**src/rtl/output_delta_gen_if.sv**
```systemverilog
// Stream bundle for the output-layer delta generator: act/adot beats in,
// delta beats out, plus the per-sample prediction report.
interface output_delta_gen_if #(
  parameter int n     = 16,
  parameter int zn    = 2,
  parameter int width = 16
);
  logic                   in_valid;
  logic                   in_ready;
  logic [width*zn-1:0]    act_in_package;
  logic [width*zn-1:0]    adot_in_package;
  logic [$clog2(n)-1:0]   label;
  logic                   out_valid;
  logic                   out_ready;
  logic [width*zn-1:0]    del_out_package;
  logic                   out_last;
  logic                   pred_valid;
  logic                   pred_correct;

  modport master (
    output in_valid, act_in_package, adot_in_package, label, out_ready,
    input  in_ready, out_valid, del_out_package, out_last, pred_valid, pred_correct
  );

  modport slave (
    input  in_valid, act_in_package, adot_in_package, label, out_ready,
    output in_ready, out_valid, del_out_package, out_last, pred_valid, pred_correct
  );
endinterface

```
**src/rtl/output_delta_gen.sv**
```systemverilog
// Output-layer error source: del = (a - onehot(label)) * a' per neuron,
// buffered in a small FIFO, with argmax-vs-label prediction reporting.
module output_delta_gen #(
  parameter int n        = 16,
  parameter int zn       = 2,
  parameter int width    = 16,
  parameter int int_bits = 5,
  parameter int depth    = 4
) (
  input  logic               clk,
  input  logic               reset_n,
  output_delta_gen_if.slave  bus
);

  localparam int FRAC = width - int_bits - 1;
  localparam int NB   = n / zn;
  localparam int CW   = (NB > 1) ? $clog2(NB) : 1;
  localparam int LW   = (n > 1) ? $clog2(n) : 1;
  localparam int AW   = $clog2(depth);
  localparam int PW   = 2 * width + 2;
  localparam int DW   = width * zn;

  logic [CW-1:0]    r_beat;
  logic [LW-1:0]    r_label;
  logic [LW-1:0]    r_max_idx;
  logic [width-1:0] r_max_val;
  logic             r_pred_valid;
  logic             r_pred_correct;
  logic [DW:0]      r_mem [depth];
  logic [AW:0]      r_wp;
  logic [AW:0]      r_rp;

  logic             w_first;
  logic             w_last_beat;
  logic [LW-1:0]    w_label_eff;
  logic [LW-1:0]    w_base;
  logic [DW-1:0]    w_del_pkg;
  logic [width-1:0] w_mv;
  logic [LW-1:0]    w_mi;
  logic             w_full;
  logic             w_empty;
  logic             w_push;
  logic             w_pop;
  logic [DW:0]      w_head;
  logic [width:0]   w_one;

  assign w_first     = (r_beat == '0);
  assign w_last_beat = (r_beat == CW'(NB - 1));
  assign w_label_eff = w_first ? bus.label : r_label;
  assign w_base      = LW'(r_beat) * LW'(zn);
  assign w_one       = {{(width - FRAC){1'b0}}, 1'b1, {FRAC{1'b0}}};

  for (genvar g = 0; g < zn; g++) begin : g_slice
    logic [width-1:0]        w_act;
    logic [width-1:0]        w_adot;
    logic                    w_hit;
    logic signed [width:0]   w_y;
    logic signed [width:0]   w_diff;
    logic signed [PW-1:0]    w_prod;
    logic signed [PW-1:0]    w_res;
    logic [PW-width:0]       w_top;
    logic [width-1:0]        w_sat;

    assign w_act  = bus.act_in_package[g*width +: width];
    assign w_adot = bus.adot_in_package[g*width +: width];
    assign w_hit  = ((w_base + LW'(g)) == w_label_eff);
    assign w_y    = w_hit ? w_one : '0;
    assign w_diff = $signed({1'b0, w_act}) - w_y;
    // Operands pre-extended to full product width so the low PW bits are exact.
    assign w_prod = {{(width + 1){w_diff[width]}}, w_diff} * {{(width + 2){1'b0}}, w_adot};
    assign w_res  = w_prod >>> FRAC;
    assign w_top  = w_res[PW-1:width-1];
    assign w_sat  = (&w_top || ~|w_top) ? w_res[width-1:0]
                  : (w_res[PW-1] ? {1'b1, {(width - 1){1'b0}}} : {1'b0, {(width - 1){1'b1}}});
    assign w_del_pkg[g*width +: width] = w_sat;
  end

  // Strictly-greater update, low slice first: ties keep the lowest index.
  always_comb begin
    w_mv = w_first ? '0 : r_max_val;
    w_mi = w_first ? '0 : r_max_idx;
    for (int unsigned i = 0; i < zn; i++) begin
      if (bus.act_in_package[i*width +: width] > w_mv) begin
        w_mv = bus.act_in_package[i*width +: width];
        w_mi = w_base + LW'(i);
      end
    end
  end

  assign w_empty = (r_wp == r_rp);
  assign w_full  = (r_wp[AW] != r_rp[AW]) && (r_wp[AW-1:0] == r_rp[AW-1:0]);
  assign w_push  = bus.in_valid && !w_full;
  assign w_pop   = !w_empty && bus.out_ready;
  assign w_head  = r_mem[r_rp[AW-1:0]];

  assign bus.in_ready        = !w_full;
  assign bus.out_valid       = !w_empty;
  assign bus.del_out_package = w_empty ? '0 : w_head[DW-1:0];
  assign bus.out_last        = !w_empty && w_head[DW];
  assign bus.pred_valid      = r_pred_valid;
  assign bus.pred_correct    = r_pred_correct;

  always_ff @(posedge clk) begin
    if (w_push) r_mem[r_wp[AW-1:0]] <= {w_last_beat, w_del_pkg};
  end

  always_ff @(posedge clk or negedge reset_n) begin
    if (!reset_n) begin
      r_beat         <= '0;
      r_label        <= '0;
      r_max_idx      <= '0;
      r_max_val      <= '0;
      r_pred_valid   <= 1'b0;
      r_pred_correct <= 1'b0;
      r_wp           <= '0;
      r_rp           <= '0;
    end else begin
      r_pred_valid <= w_push && w_last_beat;
      if (w_push) begin
        r_wp      <= r_wp + (AW + 1)'(1);
        r_beat    <= w_last_beat ? '0 : r_beat + CW'(1);
        r_max_val <= w_mv;
        r_max_idx <= w_mi;
        if (w_first) r_label <= bus.label;
        if (w_last_beat) r_pred_correct <= (w_mi == w_label_eff);
      end
      if (w_pop) r_rp <= r_rp + (AW + 1)'(1);
    end
  end

endmodule

```
**src/flat_wrapper.sv**
```systemverilog
// flat-port wrapper written by rule: the top's interface ports become plain ports
module output_delta_gen_flat 
#(
  parameter int n        = 16,
  parameter int zn       = 2,
  parameter int width    = 16,
  parameter int int_bits = 5,
  parameter int depth    = 4
)
  (clk, reset_n, bus_in_valid, bus_act_in_package, bus_adot_in_package, bus_label, bus_out_ready, bus_in_ready, bus_out_valid, bus_del_out_package, bus_out_last, bus_pred_valid, bus_pred_correct);
  output_delta_gen_if #(.n(n), .zn(zn), .width(width)) bus_i ();
  input  logic clk;
  input  logic reset_n;
  input wire logic [$bits(bus_i.in_valid)-1:0] bus_in_valid;
  input wire logic [$bits(bus_i.act_in_package)-1:0] bus_act_in_package;
  input wire logic [$bits(bus_i.adot_in_package)-1:0] bus_adot_in_package;
  input wire logic [$bits(bus_i.label)-1:0] bus_label;
  input wire logic [$bits(bus_i.out_ready)-1:0] bus_out_ready;
  output wire logic [$bits(bus_i.in_ready)-1:0] bus_in_ready;
  output wire logic [$bits(bus_i.out_valid)-1:0] bus_out_valid;
  output wire logic [$bits(bus_i.del_out_package)-1:0] bus_del_out_package;
  output wire logic [$bits(bus_i.out_last)-1:0] bus_out_last;
  output wire logic [$bits(bus_i.pred_valid)-1:0] bus_pred_valid;
  output wire logic [$bits(bus_i.pred_correct)-1:0] bus_pred_correct;
  assign bus_i.in_valid = bus_in_valid;
  assign bus_i.act_in_package = bus_act_in_package;
  assign bus_i.adot_in_package = bus_adot_in_package;
  assign bus_i.label = bus_label;
  assign bus_i.out_ready = bus_out_ready;
  assign bus_in_ready = bus_i.in_ready;
  assign bus_out_valid = bus_i.out_valid;
  assign bus_del_out_package = bus_i.del_out_package;
  assign bus_out_last = bus_i.out_last;
  assign bus_pred_valid = bus_i.pred_valid;
  assign bus_pred_correct = bus_i.pred_correct;
  output_delta_gen #(.n(n), .zn(zn), .width(width), .int_bits(int_bits), .depth(depth)) u_core (.clk(clk), .reset_n(reset_n), .bus(bus_i));
endmodule
```
**config.mk**
```make
export PLATFORM = ihp-sg13g2
export DESIGN_NAME = output_delta_gen_flat
export DESIGN_NICKNAME = d
export VERILOG_FILES = /design/src/rtl/output_delta_gen_if.sv /design/src/rtl/output_delta_gen.sv /design/src/flat_wrapper.sv
export SDC_FILE = /design/constraint.sdc
export NUM_CORES = 2
export LEC_CHECK = 0
export BUFFER_PORTS_ARGS = -buffer_cell sg13g2_buf_2
export CAP_MARGIN = 0
export CORE_MARGIN = 35
export CORE_UTILIZATION = 55
export DETAILED_ROUTE_END_ITERATION = 10
export GPL_TIMING_DRIVEN = 1
export PLACE_DENSITY = 0.83
export SLEW_MARGIN = 20
export SYNTH_ARGS = -nofsm -noshare
export SYNTH_HDL_FRONTEND = slang
export SYNTH_SLANG_ARGS = --single-unit
```
**constraint.sdc**
```tcl
create_clock -name clk -period 4.9 [get_ports clk]
set_input_delay 0.49 -clock clk [delete_from_list [all_inputs] [get_ports clk]]
set_output_delay 0.49 -clock clk [all_outputs]
set_load 0.05 [all_outputs]
```
; After elaboration in Yosys (flattened, before gate mapping)
; Memories as Yosys holds them, arrays and structs flattened.
; Index checks and enable logic that the tools add are counted.
[word_totals]
out_inout_bits = 37
word_cells = 60
ramBits = 132
regBits = 35
inputBits = 72
memories = 1
[classes]
n_eq_ne = 7
add_sub_neg = 6
reduce_logical = 17
n_lt_le_gt_ge = 2
multipliers = 2
muxes = 17
[memory_table]
columns = name, words, width, rd, rd_clocked_by_memory_dff, wr, line_no
row1 = u_core.r_mem, 4, 33, 1, 0, 1, output_delta_gen.sv:29  ; logic [DW:0] r_mem [depth];
[ops]
columns = cell, count
row1 = $mux 16, 7
row2 = $mul 17x17->34, 2
row3 = $sub 16x11->17, 2
row4 = $gt 16x16->1, 2
row5 = $mux 32, 1
row6 = $mux 11, 2
row7 = $reduce_and 9->1, 2
row8 = $reduce_or 9->1, 2
row9 = $mux 4, 4
row10 = $eq 4x4->1, 3
row11 = $add 3x1->3 const B, 3
row12 = $logic_and 1x1->1, 5
row13 = $add 4x1->4 const B, 1
row14 = $logic_not 1->1, 4
row15 = $eq 3x3->1, 1
row16 = $eq 3x3->1 const B, 1
row17 = $logic_not 3->1, 1
row18 = $mux 3, 1
row19 = $eq 2x2->1, 1
row20 = $logic_or 1x1->1, 2
row21 = $mux 1, 2
row22 = $reduce_and 2->1, 1
row23 = $ne 1x1->1, 1

; Depth between registers and ports, before layout
[depth]
depth_word = 10
depth_mapped = 45
mapped_depth_nobuf = 28

; Worst setup path before layout
; OpenSTA, ideal clock, no wires.
[synth_path]
path_kind = in2reg
startpoint = in bus_label[1]
endpoint = mem u_core.r_mem[1][4] in the netlist's numbering
slack_ns = 0.036
path_buffers = 11
cell_stages = 39
setup_ns = 0.119
arrival_time_ns = 4.745
t_required_ns = 4.781
path_cell_list = or4_1 > o21ai_1 > buf_4 > o21ai_1 > buf_4 > buf_16 > buf_16 > nor4_1 > buf_4 > xnor2_1 > buf_4 > nor2_1 > or4_1 > xor2_1 > o21ai_1 > buf_2 > nand2_2 > nand2_1 > [... 3 more ...] > xnor2_1 > xnor2_1 > xnor2_1 > and2_1 > buf_1 > nor2_2 > and3_1 > buf_1 > nand4_1 > o21ai_1 > mux2_1 > a21oi_1 > and4_1 > nand2_2 > buf_8 > a21o_1 > buf_2 > a21o_1
[synth_via]
elab_chain_cells = 9
elab_cells_between_ends = 11
cone_classes = add/sub: 1 / mul: 1 / eq/ne: 1 / mux: 4 / reduce/logical: 4
[synth_rtl]
columns = element, line_no
row1 = from (decl), flat_wrapper.sv:17  ; input wire logic [$bits(bus_i.label)-1:0] bus_label;
row2 = $mux 4 *, output_delta_gen.sv:49  ; assign w_label_eff = w_first ? bus.label : r_label;
row3 = $eq 4x4->1 *, output_delta_gen.sv:66  ; assign w_hit = ((w_base + LW'(g)) == w_label_eff);
row4 = $mux 11 *, output_delta_gen.sv:67  ; assign w_y = w_hit ? w_one : '0;
row5 = $sub 16x11->17 *, output_delta_gen.sv:68  ; assign w_diff = $signed({1'b0, w_act}) - w_y;
row6 = $mul 17x17->34 *, output_delta_gen.sv:70  ; assign w_prod = {{(width + 1){w_diff[width]}}, w_diff} * {{(width + 2){1'b0}}, w_adot};
row7 = $reduce_or 9->1, output_delta_gen.sv:73  ; assign w_sat = (&w_top || ~|w_top) ? w_res[width-1:0]
row8 = $logic_not 1->1, output_delta_gen.sv:73
row9 = $logic_or 1x1->1, output_delta_gen.sv:73
row10 = $mux 16 *, output_delta_gen.sv:73
row11 = to (decl), output_delta_gen.sv:29
; Mark *: on every way between the ends. The rest lies on a longest branch, timed or not.

; Final worst setup path
[layout_path]
startpoint = reg u_core.r_label[3]
endpoint = mem u_core.r_mem[1][23] in the netlist's numbering
[layout_via]
elab_chain_cells = 9
elab_cells_between_ends = 11
cone_classes = add/sub: 1 / mul: 1 / eq/ne: 1 / mux: 4 / reduce/logical: 4
[layout_rtl]
columns = element, line_no
row1 = from (decl), output_delta_gen.sv:24  ; logic [LW-1:0] r_label;
row2 = from (signal assigned), output_delta_gen.sv:124  ; if (w_first) r_label <= bus.label;
row3 = $mux 4 *, output_delta_gen.sv:49
row4 = $eq 4x4->1 *, output_delta_gen.sv:66
row5 = $mux 11 *, output_delta_gen.sv:67
row6 = $sub 16x11->17 *, output_delta_gen.sv:68
row7 = $mul 17x17->34 *, output_delta_gen.sv:70
row8 = $reduce_or 9->1, output_delta_gen.sv:73
row9 = $logic_not 1->1, output_delta_gen.sv:73
row10 = $logic_or 1x1->1, output_delta_gen.sv:73
row11 = $mux 16 *, output_delta_gen.sv:73
; Marks and branches as above.

==> impl_metrics.json <==
{
  "outcome": "complete, but fails checks",
  "violations": "max-fanout violations, negative setup slack",
  "die_y_um": 439,
  "drcViolationCount": 0,
  "dp_slack_ps": -763,
  "crit_type": "reg2reg",
  "rows": 96,
  "p_sw_mw": 14.4,
  "nNetsFinal": 8666,
  "cts_htree_levels": 5,
  "drtAntennaViolNets": 0,
  "gp_congestion": 0.612,
  "whs_endpoint": "u_core.r_mem[0][26]$_DFFE_PP_",
  "top_usage_layer": "Metal2",
  "cp.required_ps": 5030,
  "seqPwrFrac_pct": 10.4,
  "tritoncts": "done",
  "routed_via_density": 6.67,
  "critPathSlowestCell": "xor2_1",
  "metal2_usage_pct": 35.7,
  "cp_data_arrival_time_ps": 5970,
  "irDropWorstVdd_v": 0.0341,
  "hp-class": "reg2reg",
  "fillers": 6609,
  "hold_depth": 2,
  "antenna_found_initial": 0,
  "rsz0062_at_grt": "yes",
  "firstDrtPassIters": 8,
  "drive_gt1_share_pct": 7.87,
  "critPathMaxFanout": 8,
  "hold_start": "u_core.r_mem[0][26]$_DFFE_PP_",
  "initial_core_util_pct": 55.9,
  "tap_cells": 0,
  "finalHoldViolations": 0,
  "maxSlewHeadroom_pct": 75.2,
  "yosysSeqAreaShare_pct": 10.9,
  "pwr-share-clk_pct": 7.3,
  "grt_pass1_wl_um": 344000,
  "clock_skew_ps": 12.7,
  "clkTransAtPathRegs_ps": 30,
  "grt.total_usage_pct": 14.6,
  "dpl-instance-area_um2": 86500,
  "powerDensity_nw_per_um2": 312,
  "cap_viol_max_count": 0,
  "synth_cell_types": 42,
  "clock_latency_ps": 300,
  "syn_area_um2": 74800,
  "maxSlewViolCount": 0,
  "r2r_cells": 37,
  "switching_share_pct": 51.0,
  "groute.layer.metal4.usage_pct": 4.29,
  "vias": 57300,
  "cpPeakStageDelay_ps": 260,
  "wl_per_cell_um": 26.4,
  "cts_sinks": 167,
  "yosysWarnings": 1,
  "ff2ff_setup_slack_ps": -940,
  "cts_buffers": 49,
  "synth_seq_cells": 167,
  "final_area_um2": 90600,
  "drtIter0Drc": 5834,
  "synth_ff_type": "dfrbpq_1",
  "syn_to_final_growth_pct": 21.2,
  "core_area_um2": 134000,
  "p_comb_share_pct": 82.3,
  "p_leak_nw": 3330,
  "reg2reg_to": "u_core.r_mem[1][23]$_DFFE_PP_",
  "fin_ws_ps": -937,
  "max_slew.worst_pin.slew_ps": 621,
  "p_int_mw": 13.9,
  "wirelength_um": 227000,
  "min_period_ps": 5840,
  "start_kind": "flop",
  "dp_hpwl_um": 179000,
  "min_period_over_period_pct": 119,
  "fmax_mhz": 171,
  "setup_violations": 128,
  "grt_use_metal3_pct": 20.2,
  "postSynthAreaPerCell_um2": 11.0,
  "dieArea_um2": 192000,
  "grt_pass1_vias": 51400,
  "clock_tree.root_cell": "buf_16",
  "boundaryPins": 109,
  "timing.rr.start": "u_core.r_label[3]$_DFFE_PN0P_",
  "grt_max_degree": 17,
  "cts_max_path_buffers": 3,
  "syn_inst": 6771,
  "cp-end-kind": "flop",
  "drv_fanout": 1,
  "grt_remaining_overflow": 0,
  "io_buffers": 108,
  "n_antenna_cell": 0,
  "dieWidth_um": 439
}
==> power by group through the flow <==
| stage | combinational (mW) | clock, mW | sequential, mW |
|---|---|---|---|
| after global routing | 25.3 | 2.12 | 2.97 |
| after CTS | 22.3 | 2.04 | 2.91 |
| after global placement | 20.4 | 0 | 2.86 |
| after floorplan | 14.2 | 0 | 2.78 |
| final | 23.3 | 2.07 | 2.93 |
| after detailed placement | 21.2 | 0 | 2.90 |
==> critical path, delay by kind of cell (launching register included) <==
kind,cells,cell delay [ps]
and+or+nand+nor,13,1750
xor gates and xnor gates,6,1100
DFF,1,250
buffers and inverters,9,1110
AOI/OAI and AO/OA,8,1230
muxes,1,210
==> registers in the layout, indices dropped and copies added, names as in the netlist <==
signal                   count
u_core.r_mem               132
u_core.r_max_val            16
u_core.r_label               4
u_core.r_max_idx             4
u_core.r_beat                3
u_core.r_rp                  3
u_core.r_wp                  3
u_core.bus.pred_correct      1
u_core.bus.pred_valid        1
==> Yosys cell counts, types with 9 or more instances <==
library cell  instances  area (um^2)
a21o_1              185         2350
a21oi_1             487         4420
a21oi_2              16          232
a221oi_1            121         1760
a22oi_1             215         2330
and2_1              256         2320
and3_1               39          495
and4_1               23          334
buf_1               546         3960
buf_16                9          408
buf_2               147         1330
buf_4                55          798
buf_8                47         1110
dfrbpq_1            167         8180
inv_1               221         1200
mux2_1              110         2000
mux2_2               11          220
mux4_1               33         1260
nand2_1             952         6910
nand2_2              15          163
nand2b_1            121         1100
nand3_1             181         1640
nand3b_1             22          279
nand4_1              88          958
nor2_1              543         3940
nor2_2                9         98.0
nor2b_1             110          998
nor3_1              123         1120
nor3_2               12          196
nor4_1               62          675
nor4_2               13          283
o21ai_1             753         6830
or2_1               135         1220
or3_1                33          419
or4_1                23          334
xnor2_1             675         9800
xor2_1              208         3020
==> cell families (layout without fill, tap and decap cells) <==
| family | after synthesis | in the layout | synth area share, % |
|---|---|---|---|
| other | 1 | 132 | 0.00971 |
| buffers and inverters | 1025 | 2722 | 11.8 |
| flip-flops | 167 | 167 | 10.9 |
| AO/OA/AOI/OAI | 1778 | 1778 | 24.0 |
| XOR/XNOR | 883 | 883 | 17.1 |
| multiplexers | 154 | 154 | 4.65 |
| AND/OR/NAND/NOR | 2763 | 2763 | 31.5 |
==> stage by stage <==
step	std cells	TNS (ps)	utilization (%)	power, mW	hold WS [ps]
after global routing	8599	-97980	67.8	30.4	298
after global placement	8387	-57010	64.7	23.3	271
final	8599	-74890	67.8	28.3	286
after detailed placement	8388	-84830	64.7	24.1	276
after CTS	8572	-11060	67.4	27.2	285
after floorplan	6902	0	-	16.9	262
==> routing by layer <==
metal	vias up	wire [um]
Metal1	26500	-
Metal2	25200	97200
Metal3	5426	87200
Metal4	218	41700
Metal5	-	1250
==> area by class of cell <==
cell class / count / area, um^2 / area share [%]
tie cells: 132 / 958 / 1.06
clock inverters: 7 / 38.1 / 0.0420
clock buffers: 49 / 2220 / 2.45
multi-input cells: 5578 / 58100 / 64.1
inverters: 221 / 1200 / 1.33
flip-flops and latches: 167 / 8190 / 9.03
repair buffers: 2445 / 19900 / 22.0
==> layout by cell type (no fill, tap or decap), types with 117 or more instances in the layout <==
cell,instances
and2_1,253
inv_1,227
a22oi_1,215
xnor2_1,675
dfrbpq_1,164
a21o_1,183
nand3_1,181
buf_1,1963
o21ai_1,753
xor2_1,208
a221oi_1,121
tiehi,132
nor2_1,532
buf_2,371
a21oi_1,472
nand2b_1,121
nor3_1,117
or2_1,135
nand2_1,949
==> how the worst max path moves through the flow <==
| stage | cells after the start | from | to | slack (ps) |
|---|---|---|---|---|
| 2_1_floorplan | 39 | bus_label[1] | u_core.r_mem[1][4]$_DFFE_PP_ | 40 |
| 3_3_place_gp | 34 | bus_label[1] | u_core.r_mem[0][28]$_DFFE_PP_ | -510 |
| 3_5_place_dp | 32 | bus_label[1] | u_core.r_mem[0][29]$_DFFE_PP_ | -760 |
| 4_1_cts | 35 | u_core.r_beat[2]$_DFFE_PN0P_ | u_core.r_mem[1][23]$_DFFE_PP_ | -230 |
| 5_1_grt | 40 | u_core.r_beat[2]$_DFFE_PN0P_ | u_core.r_mem[2][23]$_DFFE_PP_ | -1000 |
| 6_report | 37 | u_core.r_label[3]$_DFFE_PN0P_ | u_core.r_mem[1][23]$_DFFE_PP_ | -940 |
==> what timing repair did <==
item                       CTS  global route
setup buffers              129            30
gates resized for setup     69            44
setup endpoints to repair  128           129
gates cloned                 0             0
pin swaps                  116            62
hold buffers                 0             0
No activity file was read; power rests on OpenSTA's default activity.
